**config.mk**
```make
export PLATFORM = ihp-sg13g2
export DESIGN_NAME = fp_normalizer_seq
export DESIGN_NICKNAME = d
export VERILOG_FILES = /design/src/rtl/fp_normalizer_seq.sv
export SDC_FILE = /design/constraint.sdc
export NUM_CORES = 1
export LEC_CHECK = 0
export BUFFER_PORTS_ARGS = -buffer_cell sg13g2_buf_2
export CAP_MARGIN = 40
export CELL_PAD_IN_SITES_DETAIL_PLACEMENT = 2
export CELL_PAD_IN_SITES_GLOBAL_PLACEMENT = 2
export CORE_AREA = 20 20 164 167
export CTS_CLUSTER_SIZE = 4
export DETAILED_ROUTE_END_ITERATION = 7
export DIE_AREA = 0 0 184 187
export HOLD_SLACK_MARGIN = 0.12
export PLACE_DENSITY_LB_ADDON = 0.1
export SETUP_SLACK_MARGIN = 0.1
export SLEW_MARGIN = 20
export SYNTH_ARGS = -nofsm -noshare
export SYNTH_HDL_FRONTEND = slang
export SYNTH_SLANG_ARGS = --single-unit
```
**constraint.sdc**
```tcl
create_clock -name clk -period 1.75 [get_ports clk]
set_clock_uncertainty 0.2 [all_clocks]
set_input_delay 0.0875 -clock clk [delete_from_list [all_inputs] [get_ports clk]]
set_output_delay 0.0875 -clock clk [all_outputs]
set_load 0.05 [all_outputs]
```
**src/rtl/fp_normalizer_seq.sv**
```systemverilog
`timescale 1ns/1ps
`default_nettype none
// ============================================================================
// Module      : fp_normalizer_seq
// Description : Post-add normalization stage of the single-precision adder.
//               Shifts the raw mantissa sum back into 1.f form one bit per
//               cycle, adjusts the exponent, then packs {sign, exp, frac}
//               with overflow/underflow flags behind a valid/ready handshake.
//               Optional macro FP_NORM_ROUND_EN: round half to even on
//               right shifts (guard bit only, no sticky).
// Revision    : 1.0 - initial release
// ============================================================================
module fp_normalizer_seq #(
    parameter int EXP_W  = 8,
    parameter int MANT_W = 23
) (
    input  logic                      clk,
    input  logic                      rst,
    input  logic                      in_valid,
    output logic                      in_ready,
    input  logic                      in_sign,
    input  logic [EXP_W-1:0]          in_exp,
    input  logic [MANT_W+1:0]         in_mant,
    output logic                      out_valid,
    input  logic                      out_ready,
    output logic [EXP_W+MANT_W:0]     out_result,
    output logic                      out_overflow,
    output logic                      out_underflow
);

    localparam int SUM_W = MANT_W + 2;

    localparam logic [EXP_W-1:0] c_EXP_ONES = {EXP_W{1'b1}};
    localparam logic [EXP_W-1:0] c_EXP_TOP  = c_EXP_ONES - EXP_W'(1);
    localparam logic [EXP_W-1:0] c_EXP_ONE  = EXP_W'(1);

    typedef enum logic [1:0] {
        S_IDLE = 2'd0,
        S_NORM = 2'd1,
        S_DONE = 2'd2
    } state_t;

    state_t                  r_state;
    logic                    r_sign;
    logic [EXP_W-1:0]        r_exp;
    logic [SUM_W-1:0]        r_mant;
    logic [EXP_W+MANT_W:0]   r_result;
    logic                    r_ovf;
    logic                    r_unf;

    state_t                  w_state_nxt;
    logic                    w_sign_nxt;
    logic [EXP_W-1:0]        w_exp_nxt;
    logic [SUM_W-1:0]        w_mant_nxt;
    logic [EXP_W+MANT_W:0]   w_result_nxt;
    logic                    w_ovf_nxt;
    logic                    w_unf_nxt;

    logic                    w_accept;
    logic [SUM_W-1:0]        w_shr;
    logic [SUM_W-1:0]        w_shr_rnd;
    logic                    w_carry;
    logic                    w_hidden;

    assign in_ready      = (r_state == S_IDLE) && !rst;
    assign w_accept      = in_valid && in_ready;
    assign out_valid     = (r_state == S_DONE);
    assign out_result    = r_result;
    assign out_overflow  = r_ovf;
    assign out_underflow = r_unf;

    assign w_carry  = r_mant[MANT_W+1];
    assign w_hidden = r_mant[MANT_W];
    assign w_shr    = {1'b0, r_mant[SUM_W-1:1]};

`ifdef FP_NORM_ROUND_EN
    // Dropped bit acts as guard; ties go to even. A resulting carry is
    // handled by another right shift on the following edge.
    assign w_shr_rnd = w_shr + SUM_W'(r_mant[0] & w_shr[0]);
`else
    // Right shifts simply truncate the dropped bit.
    assign w_shr_rnd = w_shr;
`endif

    // Next-state and datapath update: one normalization action per edge.
    always_comb begin
        w_state_nxt  = r_state;
        w_sign_nxt   = r_sign;
        w_exp_nxt    = r_exp;
        w_mant_nxt   = r_mant;
        w_result_nxt = r_result;
        w_ovf_nxt    = r_ovf;
        w_unf_nxt    = r_unf;

        case (r_state)
            S_IDLE: begin
                if (w_accept) begin
                    w_sign_nxt = in_sign;
                    w_exp_nxt  = in_exp;
                    w_mant_nxt = in_mant;
                    if (in_exp == c_EXP_ONES) begin
                        // Incoming infinity/NaN exponent saturates at once.
                        w_result_nxt = {in_sign, c_EXP_ONES, {MANT_W{1'b0}}};
                        w_ovf_nxt    = 1'b1;
                        w_unf_nxt    = 1'b0;
                        w_state_nxt  = S_DONE;
                    end else begin
                        w_state_nxt = S_NORM;
                    end
                end
            end

            S_NORM: begin
                if (r_mant == '0) begin
                    w_result_nxt = {r_sign, {EXP_W{1'b0}}, {MANT_W{1'b0}}};
                    w_ovf_nxt    = 1'b0;
                    w_unf_nxt    = 1'b0;
                    w_state_nxt  = S_DONE;
                end else if (w_carry && (r_exp == c_EXP_TOP)) begin
                    w_result_nxt = {r_sign, c_EXP_ONES, {MANT_W{1'b0}}};
                    w_ovf_nxt    = 1'b1;
                    w_unf_nxt    = 1'b0;
                    w_state_nxt  = S_DONE;
                end else if (w_carry) begin
                    w_mant_nxt = w_shr_rnd;
                    w_exp_nxt  = r_exp + c_EXP_ONE;
                end else if (!w_hidden && (r_exp <= c_EXP_ONE)) begin
                    // Exponent exhausted before reaching 1.f: flush to zero
                    // (the <= also keeps a zero exponent from wrapping).
                    w_result_nxt = {r_sign, {EXP_W{1'b0}}, {MANT_W{1'b0}}};
                    w_ovf_nxt    = 1'b0;
                    w_unf_nxt    = 1'b1;
                    w_state_nxt  = S_DONE;
                end else if (!w_hidden) begin
                    w_mant_nxt = {r_mant[SUM_W-2:0], 1'b0};
                    w_exp_nxt  = r_exp - c_EXP_ONE;
                end else begin
                    w_result_nxt = {r_sign, r_exp, r_mant[MANT_W-1:0]};
                    w_ovf_nxt    = 1'b0;
                    w_unf_nxt    = 1'b0;
                    w_state_nxt  = S_DONE;
                end
            end

            S_DONE: begin
                if (out_ready) begin
                    w_state_nxt = S_IDLE;
                end
            end

            default: begin
                w_state_nxt = S_IDLE;
            end
        endcase
    end

    // State and datapath registers; reset aborts any operation in flight.
    always_ff @(posedge clk or posedge rst) begin
        if (rst) begin
            r_state  <= S_IDLE;
            r_sign   <= 1'b0;
            r_exp    <= '0;
            r_mant   <= '0;
            r_result <= '0;
            r_ovf    <= 1'b0;
            r_unf    <= 1'b0;
        end else begin
            r_state  <= w_state_nxt;
            r_sign   <= w_sign_nxt;
            r_exp    <= w_exp_nxt;
            r_mant   <= w_mant_nxt;
            r_result <= w_result_nxt;
            r_ovf    <= w_ovf_nxt;
            r_unf    <= w_unf_nxt;
        end
    end

endmodule
`default_nettype wire

```
# Word-level counts from Yosys, hierarchy flattened
# Cells that the tools add are included.
# classes
order_cmp,1
n_eq_ne,13
n_mux,46
reduce_logical,15
n_addsub,2
# ops
operator,n
two-way mux 32 bit,7
two-way mux 25 bit,3
two-way mux 24 bit,3
one-hot mux 32 bit (2 select lines),1
one-hot mux 25 bit (2 select lines),1
two-way mux 8 bit,6
logical NOT 25 bit,1
"== test 8 bit, second input constant",2
two-way mux 2 bit,8
one-hot mux 8 bit (2 select lines),1
two-way mux 1 bit,13
AND reduction 5 bit,2
"adder 8 x 1 -> 8 bit, second input constant",1
"<= comparator 8 x 1 -> 1 bit, second input constant",1
AND reduction 4 bit,2
"subtractor 8 x 1 -> 8 bit, second input constant",1
"inequality test 2 bit, second input constant",3
"inequality test 3 bit, second input constant",2
one-hot mux 2 bit (3 select lines),1
AND reduction 6 bit,1
"inequality test 5 bit, second input constant",1
logical AND 1 bit,4
"inequality test 2 x 1 -> 1 bit, second input constant",2
"inequality test 4 bit, second input constant",1
7 further kinds,9
# totals
regBits,70

# Longest topological paths before layout
# Gate-level depths: netlist of run 1.
# depth
word_depth,7
ltp_mapped,9

# Least setup slack after synthesis of run 1
# Ideal clock, no wire load.
# synth_path
path_type,register -> register
startpoint,reg r_mant[23]
endpoint,"reg r_result[23], in the netlist out_result[23]"
path_stages_with_launch,8
path_buffers,2
setup_slack_ns,0.279
arrival_ns,1.151
t_required_ns,1.431
cell_sequence,dfrbpq_1 nor4_1 and4_1 a22oi_1 a21o_1 buf_8 buf_8 a21o_1
# synth_between
elab_chain_cells,7
elab_cells_between_ends,11
classes_between,eq/ne: 2; mux: 5; reduce/logical: 4
# synth_rtl
item,line_no,source
"start, declared",46,logic [SUM_W-1:0] r_mant;
"start signal, assigned",171,r_mant <= w_mant_nxt;
logical NOT 1 bit,n/a,
logical AND 1 bit,127,end else if (!w_hidden && (r_exp <= c_EXP_ONE)) begin
two-way mux 32 bit,127,
two-way mux 32 bit,124,end else if (w_carry) begin
two-way mux 32 bit,119,end else if (w_carry && (r_exp == c_EXP_TOP)) begin
two-way mux 32 bit,114,if (r_mant == '0) begin
one-hot mux 32 bit (2 select lines),95,case (r_state)
"end signal, assigned",172,r_result <= w_result_nxt;
"end, declared",47,logic [EXP_W+MANT_W:0] r_result;
# Several ways; a longest one is shown, not always the timed one. The select of a mux whose other input is x is not followed.
# A chain may end at the register's enable or synchronous reset.

# Final worst setup path of run 1
# layout_path
startpoint,reg r_mant[23]
endpoint,reg r_mant[22]
# layout_between
elab_chain_cells,4
elab_cells_between_ends,11
classes_between,eq/ne: 3; mux: 4; reduce/logical: 4
# layout_rtl
item
branches (longest 4 deep; another with logical NOT 25 bit)
# Several ways; the timed one is not identified. The select of a mux whose other input is x is not followed.

==> impl_results.md, run 1 <==
* Die Y-Extent at 187 µm
* DRT Metal2 WL at 11200 µm
* Ys flop type: dfrbpq_1
* Status: finished, violations left
* DRT Pass-1 Iters at 4
* Initial antenna violation count at 0
* Synth-to-layout area growth at 50.0%
* Cell area after layout at 0.0101 mm²
* Top-count cell post-synth: dfrbpq_1
* Vias in the first global route at 4335
* Die area at 0.0344 mm²
* RSZ-0062 raised after global routing: true
* TNS Setup at -0.0302 ns
* Max VDD drop at 11400 µV
* Dpl ws at -0.00181 ns
* GPL Wtd Cong at 0.497
* Sequential Area at 0.00345 mm²
* Tightest Hold Check Type: reg -> reg
* Yosys top cell by area: dfrbpq_1
* Fmax at 562 MHz
* CTS tree: done
* Max FO, Critical Path at 6
* Worst Setup Path Type: reg -> reg
* Clk buf depth at 2
* WL/cell at 30.4 µm
* Reg clk slew, reported paths at 0.03 ns
* Mapped Area at 0.00671 mm²
* Post-Route WL at 20900 µm
* Number of vias per cell at 5.89
* Initial Util at 32.5%
* Failing checks: max-fanout violations, negative setup slack
* Tapcells at 0
* Min Hold Slack at 0.111 ns
* Port buffer count at 73
* Die width at 184 µm
* DR WL Metal3 at 9520 µm
* H-tree depth at 4
* DRC at 0
* Syn nets at 473
* Synth top area share at 51.1%
* Avg Cell Area, Syn at 15.4 µm²
* Via Count at 4053
* Post-route ant nets at 0
* Setup violations, final at 1
* Unique masters post-synth at 28
* Share of cells above drive strength 1 at 19.8%
* Wire length on Metal4 at 217 µm
* Final #Nets at 718
* Gr usage total at 7.95%
* Row cnt at 38
* Final min period at 1.78 ns
* Mapped Cells at 435
* Total power at 9.00 mW
* Multi-input gate area in the final layout at 0.00278 mm²
* DP HPWL at 14600 µm
* Synth top area cells: dfrbpq_1, o21ai_1, nand2_1
* Core area at 0.0206 mm²
* Critical Path AT at 1.74 ns
* Slew Limit Fails at 0
* Iter 0 DRT Violations at 164
* Final hold vios at 0
* Setup crit end kind: flop
* Antenna cell count at 0
* Remaining global-route overflow at 0
* Tcrit/Tclk final at 102%
* Register-to-register setup slack at -0.03 ns
* Clock sinks at 70
* Dpl cell area at 0.00763 mm²
* PD cells at 895 mW/mm²
* CTS Root Cell: buf_8
* IO Pins at 74
* Worst-Margin Slew at 0.321 ns
* Layout filler cell count at 1339
* CP startpoint kind: flop
* Cts bufs inserted at 17
* CP required at 1.71 ns
* Synth cell count leaders: dfrbpq_1, o21ai_1, nand2_1, a21oi_1, inv_1
* Worst skew pair latency at 0.30 ns
* Pleak at 721 nW
* Max-fanout violation count at 1
* Flops & latches, synth at 70
* Final worst slack at -0.0302 ns
* Sequential-to-total area share from yosys stat at 51.1%
* Pin count of the biggest net entering global routing at 17
* Max-cap viol count at 0
* YS warnings at 1
* Relative slew slack at 87.2%
* First-pass GRT wire length at 30700 µm
==> area by class of cell <==
cell class	count	share of cell area, %
Sequential cell	70	34.3
Timing Repair Buffer	253	27.7
Inverter	44	2.40
Clock buffer	17	7.45
Clock inverter	10	0.541
Multi-Input combinational cell	294	27.6
==> power breakdown <==
part | internal, mW | switching (mW) | total (mW)
clock | 1.38 | 0.608 | 1.99
combinational | 1.41 | 2.08 | 3.48
sequential | 3.16 | 0.370 | 3.53
==> placed cells by master, fill, tap and decap left out, types with 2 or more instances in the layout <==
cell type | Yosys | final
a221oi_1 | 3 | 3
o21ai_1 | 66 | 66
nand3_1 | 13 | 13
buf_1 | 13 | 86
or3_1 | 3 | 3
nor2_1 | 28 | 28
inv_1 | 44 | 53
dlygate4sd3_1 | 0 | 71
nand3b_1 | 2 | 2
buf_8 | 7 | 8
buf_16 | 0 | 16
a21oi_2 | 1 | 2
nor2b_1 | 2 | 2
nor3_1 | 5 | 5
nand2b_1 | 2 | 2
a22oi_1 | 27 | 27
and2_1 | 3 | 3
dfrbpq_1 | 70 | 58
nand4_1 | 2 | 2
mux2_1 | 5 | 5
buf_4 | 4 | 5
nor4_2 | 0 | 7
buf_2 | 3 | 83
a21o_1 | 5 | 4
a21oi_1 | 50 | 49
nand2_1 | 64 | 64
dfrbpq_2 | 0 | 12
==> path summary, 6_finish.rpt <==
check | from | end | cells past startpoint
max reg2reg | r_mant[23] | r_mant[22] | 17
min reg2reg | out_result[21] | out_result[21] | 2
min | out_result[21] | out_result[21] | 2
max | r_mant[23] | r_mant[22] | 17
max in group asynchronous | rst | r_mant[6] | 5
min in group asynchronous | rst | out_result[22] | 3
==> registers in the layout (all words and copies together), names as in the netlist <==
| register | count |
|---|---|
| out_overflow | 1 |
| r_exp | 8 |
| r_mant | 25 |
| out_result | 32 |
| out_underflow | 1 |
| r_state | 2 |
| r_sign | 1 |
==> critical path: stages, from the launching register on <==
cell and delay, ns:
dfrbpq_2 0.22, buf_1 0.11, buf_1 0.10, buf_1 0.08, buf_1 0.07, buf_1 0.07, buf_1 0.08, buf_1 0.07
buf_1 0.06, buf_1 0.07, buf_1 0.07, buf_1 0.06, buf_1 0.07, buf_1 0.07, a21oi_1 0.03, nor2_1 0.07
a21oi_1 0.05, o21ai_1 0.09
==> logic make-up after synthesis <==
group / share of synthesized area, %
muxes: 1.35
xor gates and xnor gates: 0.216
DFF: 51.1
and+or+nand+nor: 16.7
AOI/OAI and AO/OA: 21.9
buffers and inverters: 8.71
==> metrics by stage <==
stage               util, %  instances
floorplan                 -        435
global placement       37.0        556
detailed placement     37.0        556
CTS                    47.1        659
global route           48.8        688
finish                 48.8        688
==> per-layer routing <==
metal | vias up | track usage [%] | part of all wire, %
Metal1 | 2057 | - | -
Metal2 | 1958 | 19.8 | 54
Metal3 | 38 | 12.9 | 45
Metal4 | 0 | 0 | 1.0
Metal5 | - | 0 | 0
==> repair_timing <==
item / in CTS / in global routing
hold buffers: 72 / 0
resized for setup: 10 / 32
hold endpoints to repair: 81 / 0
endpoints found under the setup margin: 57 / 61
setup buffers: 4 / 29
pin swaps: 4 / 13
Power figures use the tool's default switching activity.
==> inputs of run 2 (changes only) <==
--- a/config.mk
+++ b/config.mk
@@ -5,14 +5,16 @@
 export SDC_FILE = /design/constraint.sdc
 export NUM_CORES = 1
 export LEC_CHECK = 0
+export ABC_AREA = 1
 export BUFFER_PORTS_ARGS = -buffer_cell sg13g2_buf_2
 export CAP_MARGIN = 40
 export CELL_PAD_IN_SITES_DETAIL_PLACEMENT = 2
 export CELL_PAD_IN_SITES_GLOBAL_PLACEMENT = 2
-export CORE_AREA = 20 20 164 167
+export CORE_AREA = 20 20 182 185
+export CTS_BUF_LIST = sg13g2_buf_16
 export CTS_CLUSTER_SIZE = 4
 export DETAILED_ROUTE_END_ITERATION = 7
-export DIE_AREA = 0 0 184 187
+export DIE_AREA = 0 0 202 205
 export HOLD_SLACK_MARGIN = 0.12
 export PLACE_DENSITY_LB_ADDON = 0.1
 export SETUP_SLACK_MARGIN = 0.1
==> run 2 against run 1 <==
The run ends with max-fanout violations unresolved; sequential share of layout area decreased by 4.5 points; worst setup slack improved by 0.17 ns; routed wire length increased by 14%; largest power group is now combinational logic; final area increased by 15%; worst hold slack improved by 0.0084 ns; total power increased by 18%; synthesized cell count increased by 45%; first-iteration DRC count decreased by 2.4%; register-to-register slack improved by 0.17 ns; clock power about the same; critical path depth decreased by 7.
==> impl_results.md, run 2 <==
* Status: finished, violations left
* Failing checks: max-fanout violations
* Final Util at 44.9% (-3.9 points)
* PD cells at 918 mW/mm² (+2.6%)
* DR WL Metal3 at 11100 µm (+17%)
* WL/cell at 27.1 µm (-11%)
* Dpl cell area at 0.00939 mm² (+23%)
* Most frequent cells in the layout: nand2_1, buf_2, nand3_1
* CP startpoint kind: flop
* Critical Path AT at 1.50 ns (-0.24 ns)
* Sequential-to-total area share from yosys stat at 40.6% (-11 points)
* Port buffer count at 73 (unchanged)
* Antenna cell count at 0 (unchanged)
* Xor/xnor share of the synthesized area at 0% (-0.22 points)
* Pint at 6.66 mW (+12%)
* Net switching power at 3.93 mW (+29%)
* Tcrit/Tclk final at 91.9% (-9.8 points)
* Register-to-register setup slack at 0.14 ns (+0.17 ns)
* Depth of the most critical reg-to-reg path at 10 (-7)
* Gr usage total at 7.74% (-0.21 points)
* Slowest stage delay, CP at 0.21 ns (about the same)
* Setup violations, final at 0 (-1)
* Via Count at 4866 (+20%)
* Number of vias per cell at 5.52 (-6.2%)
* Avg Cell Area, Syn at 13.4 µm² (-13%)
* Reg clk slew, reported paths at 0.03 ns (about the same)
* Mapped Cells at 630 (+45%)
* Post-Layout Cell Count at 881 (+28%)
* Simple-Gate Fraction of Synth Area at 45.3% (+29 points)
* Tapcells at 0 (unchanged)
* DRC at 0 (unchanged)
* YS warnings at 1 (unchanged)
* Final min period at 1.61 ns (-0.171 ns)
* Row cnt at 42 (+11%)
* Worst Hold Launch: out_underflow
* Max-cap viol count at 0 (unchanged)
* Pin count of the biggest net entering global routing at 17 (unchanged)
* Initial Util at 32.9% (+0.36 points)
* Die Y-Extent at 205 µm (+9.6%)
* Switching Fraction at 37.1% (+3.2 points)
* Mux cell area share after synthesis at 0% (-1.4 points)
* CTS tree: done
* First-pass GRT wire length at 37200 µm (+21%)
* Max FO, Critical Path at 8 (+2)
* DP HPWL at 18400 µm (+26%)
* Post-route ant nets at 0 (unchanged)
* Tightest Hold Check Type: reg -> reg
* Die width at 202 µm (+9.8%)
* Synth top area share at 40.6% (-11 points)
* Final worst slack at 0.141 ns (+0.171 ns)
* Clock power frac at 19.1% (-3.0 points)
* Syn nets at 668 (+41%)
* Worst Setup Path Type: reg -> reg
* CTS Root Cell: buf_16
* CP required at 1.65 ns (-0.06 ns)
* Worst-Margin Slew at 0.290 ns (-0.0316 ns)
* Setup crit end kind: flop
* Worst skew pair latency at 0.21 ns (-0.09 ns)
* Clk buf depth at 2 (unchanged)
* Slew Limit Fails at 0 (unchanged)
* DRT Metal2 WL at 12600 µm (+12%)
* Vias in the first global route at 5508 (+27%)
* Synth-to-layout area growth at 36.5%
* Ys flop type: dfrbpq_1
* Unique masters post-synth at 26 (-7.1%)
* Synth cell count leaders: nand2_1, nand3_1, dfrbpq_1, nand2_2, inv_1
* DRT Pass-1 Iters at 4 (unchanged)
* Largest family of logic cells by synthesized area: simple AND/OR/NAND/NOR gates
* Comb pwr share at 47.5% (+8.8 points)
* R2R Path Start: r_state[1]
* Final #Nets at 911 (+27%)
* Post-Route WL at 23900 µm (+14%)
* Synth top area cells: dfrbpq_1, nand2_1, nand3_1
* Cts bufs inserted at 17 (unchanged)
* Fmax at 622 MHz (+11%)
* Relative slew slack at 88.4% (+1.3 points)
* Core area at 0.0257 mm² (+25%)
* Slowest CP cell: nand4_1
* H-tree depth at 4 (unchanged)
* Wire length on Metal4 at 260 µm (+20%)
* Clock sinks at 70 (unchanged)
* Initial antenna violation count at 0 (unchanged)
* GPL Wtd Cong at 0.535 (+7.6%)
* Max-fanout violation count at 1 (unchanged)
* IO Pins at 74 (unchanged)
* Worst r2r dst: out_result[17]
* RSZ-0062 raised after global routing: true
* Cell Count Post-Placement at 776 (+40%)
* Flops & latches, synth at 70 (unchanged)
* Share of cells above drive strength 1 at 23.7% (+4.0 points)
* Max VDD drop at 11300 µV (-0.83%)
* Max reg flops at 32 (unchanged)
* Pleak at 937 nW (+30%)
* Yosys top cell by area: dfrbpq_1
* Worst hold stages at 2 (unchanged)
* Die area at 0.0414 mm² (+20%)
* Remaining global-route overflow at 0 (unchanged)
* Iter 0 DRT Violations at 160 (-2.4%)
* Most common cell after layout, fill and taps aside: nand2_1
* Final hold vios at 0 (unchanged)
* Top-count cell post-synth: nand2_1
* Sequential power share at 33.5% (-5.7 points)
* Dpl ws at -0.107 ns (-0.105 ns)
* Crit path cell chain: inv_4 > nand2_1 > nor2_2 > nand2_2 > buf_2 > nand2b_1 > buf_2 > buf_1 > nand4_1 > nand2_2
* Mapped Area at 0.00845 mm² (+26%)
* Cell area after layout at 0.0115 mm² (+15%)
* Complex-gate fraction of the synthesized area at 2.83% (-19 points)
* Min Hold Slack at 0.119 ns (+0.00838 ns)
* WHS Endpoint: out_underflow
## run 2: changes by cell type after synthesis, sizes merged, moves of 8 or more
cell   change
o21ai     -53
a21oi     -43
nor3      +25
nand4     +25
nor4       -8
a22oi     -23
nor2      +19
nand3     +83
buf       +20
nand2    +163
## run 2: metrics by stage
| stage | total power [mW] | setup TNS [ns] |
|---|---|---|
| 4_1_cts | 10.6 | 0 |
| 5_1_grt | 11.3 | 0 |
| 2_1_floorplan | 6.77 | 0 |
| 3_3_place_gp | 7.83 | -1.18 |
| 6_report | 10.6 | 0 |
| 3_5_place_dp | 7.98 | -2.61 |
## run 2: cell families after synthesis
logic type,Yosys count
DFF,70
AOI/OAI and AO/OA,25
and+or+nand+nor,440
buffers and inverters,95
## run 2: timing repair
| item | 4_1_cts | 5_1_grt |
|---|---|---|
| pin swaps | 7 | 8 |
| endpoints found under the hold margin | 80 | 0 |
| hold buffers | 73 | 0 |
| setup buffers | 3 | 2 |
| endpoints found under the setup margin | 57 | 62 |
| gates resized for setup | 4 | 22 |
## run 2: worst max-delay path by stage
stage,from,end,slack (ns)
floorplan,r_state[1],r_exp[7],0.23
global placement,r_state[0],r_exp[2],-0.05
detailed placement,r_state[0],r_exp[5],-0.11
CTS,r_state[1],out_result[1],0.10
global route,r_state[1],r_mant[0],0.07
finish,r_state[1],out_result[17],0.14
## run 2: power by group through the flow
stage,Sequential (mW),Clock (mW),Combinational (mW)
2_1_floorplan,4.22,0,2.55
3_3_place_gp,3.59,0,4.24
3_5_place_dp,3.62,0,4.36
4_1_cts,3.54,2.05,4.99
5_1_grt,3.61,2.12,5.52
6_report,3.54,2.02,5.03
## run 2: critical path: cells and delay by family, from the launching register on
| family | cells | cell delay, ns |
|---|---|---|
| AND/OR/NAND/NOR | 6 | 0.67 |
| flip-flops | 1 | 0.20 |
| buffers and inverters | 4 | 0.43 |
## run 2: layer usage
layer / part of all wire [%] / track usage (%)
Metal5: 0 / 0
Metal4: 1.1 / 0
Metal3: 46 / 12.8
Metal2: 53 / 18.9
## run 2: final cells by class
cell class              instances  area, µm²
fillers                      1773      14100
repair buffers                271       2920
inverters                      48        272
clock inverters                10       54.4
clock buffers                  17        771
multi-input cells             465       4080
flip-flops and latches         70       3430
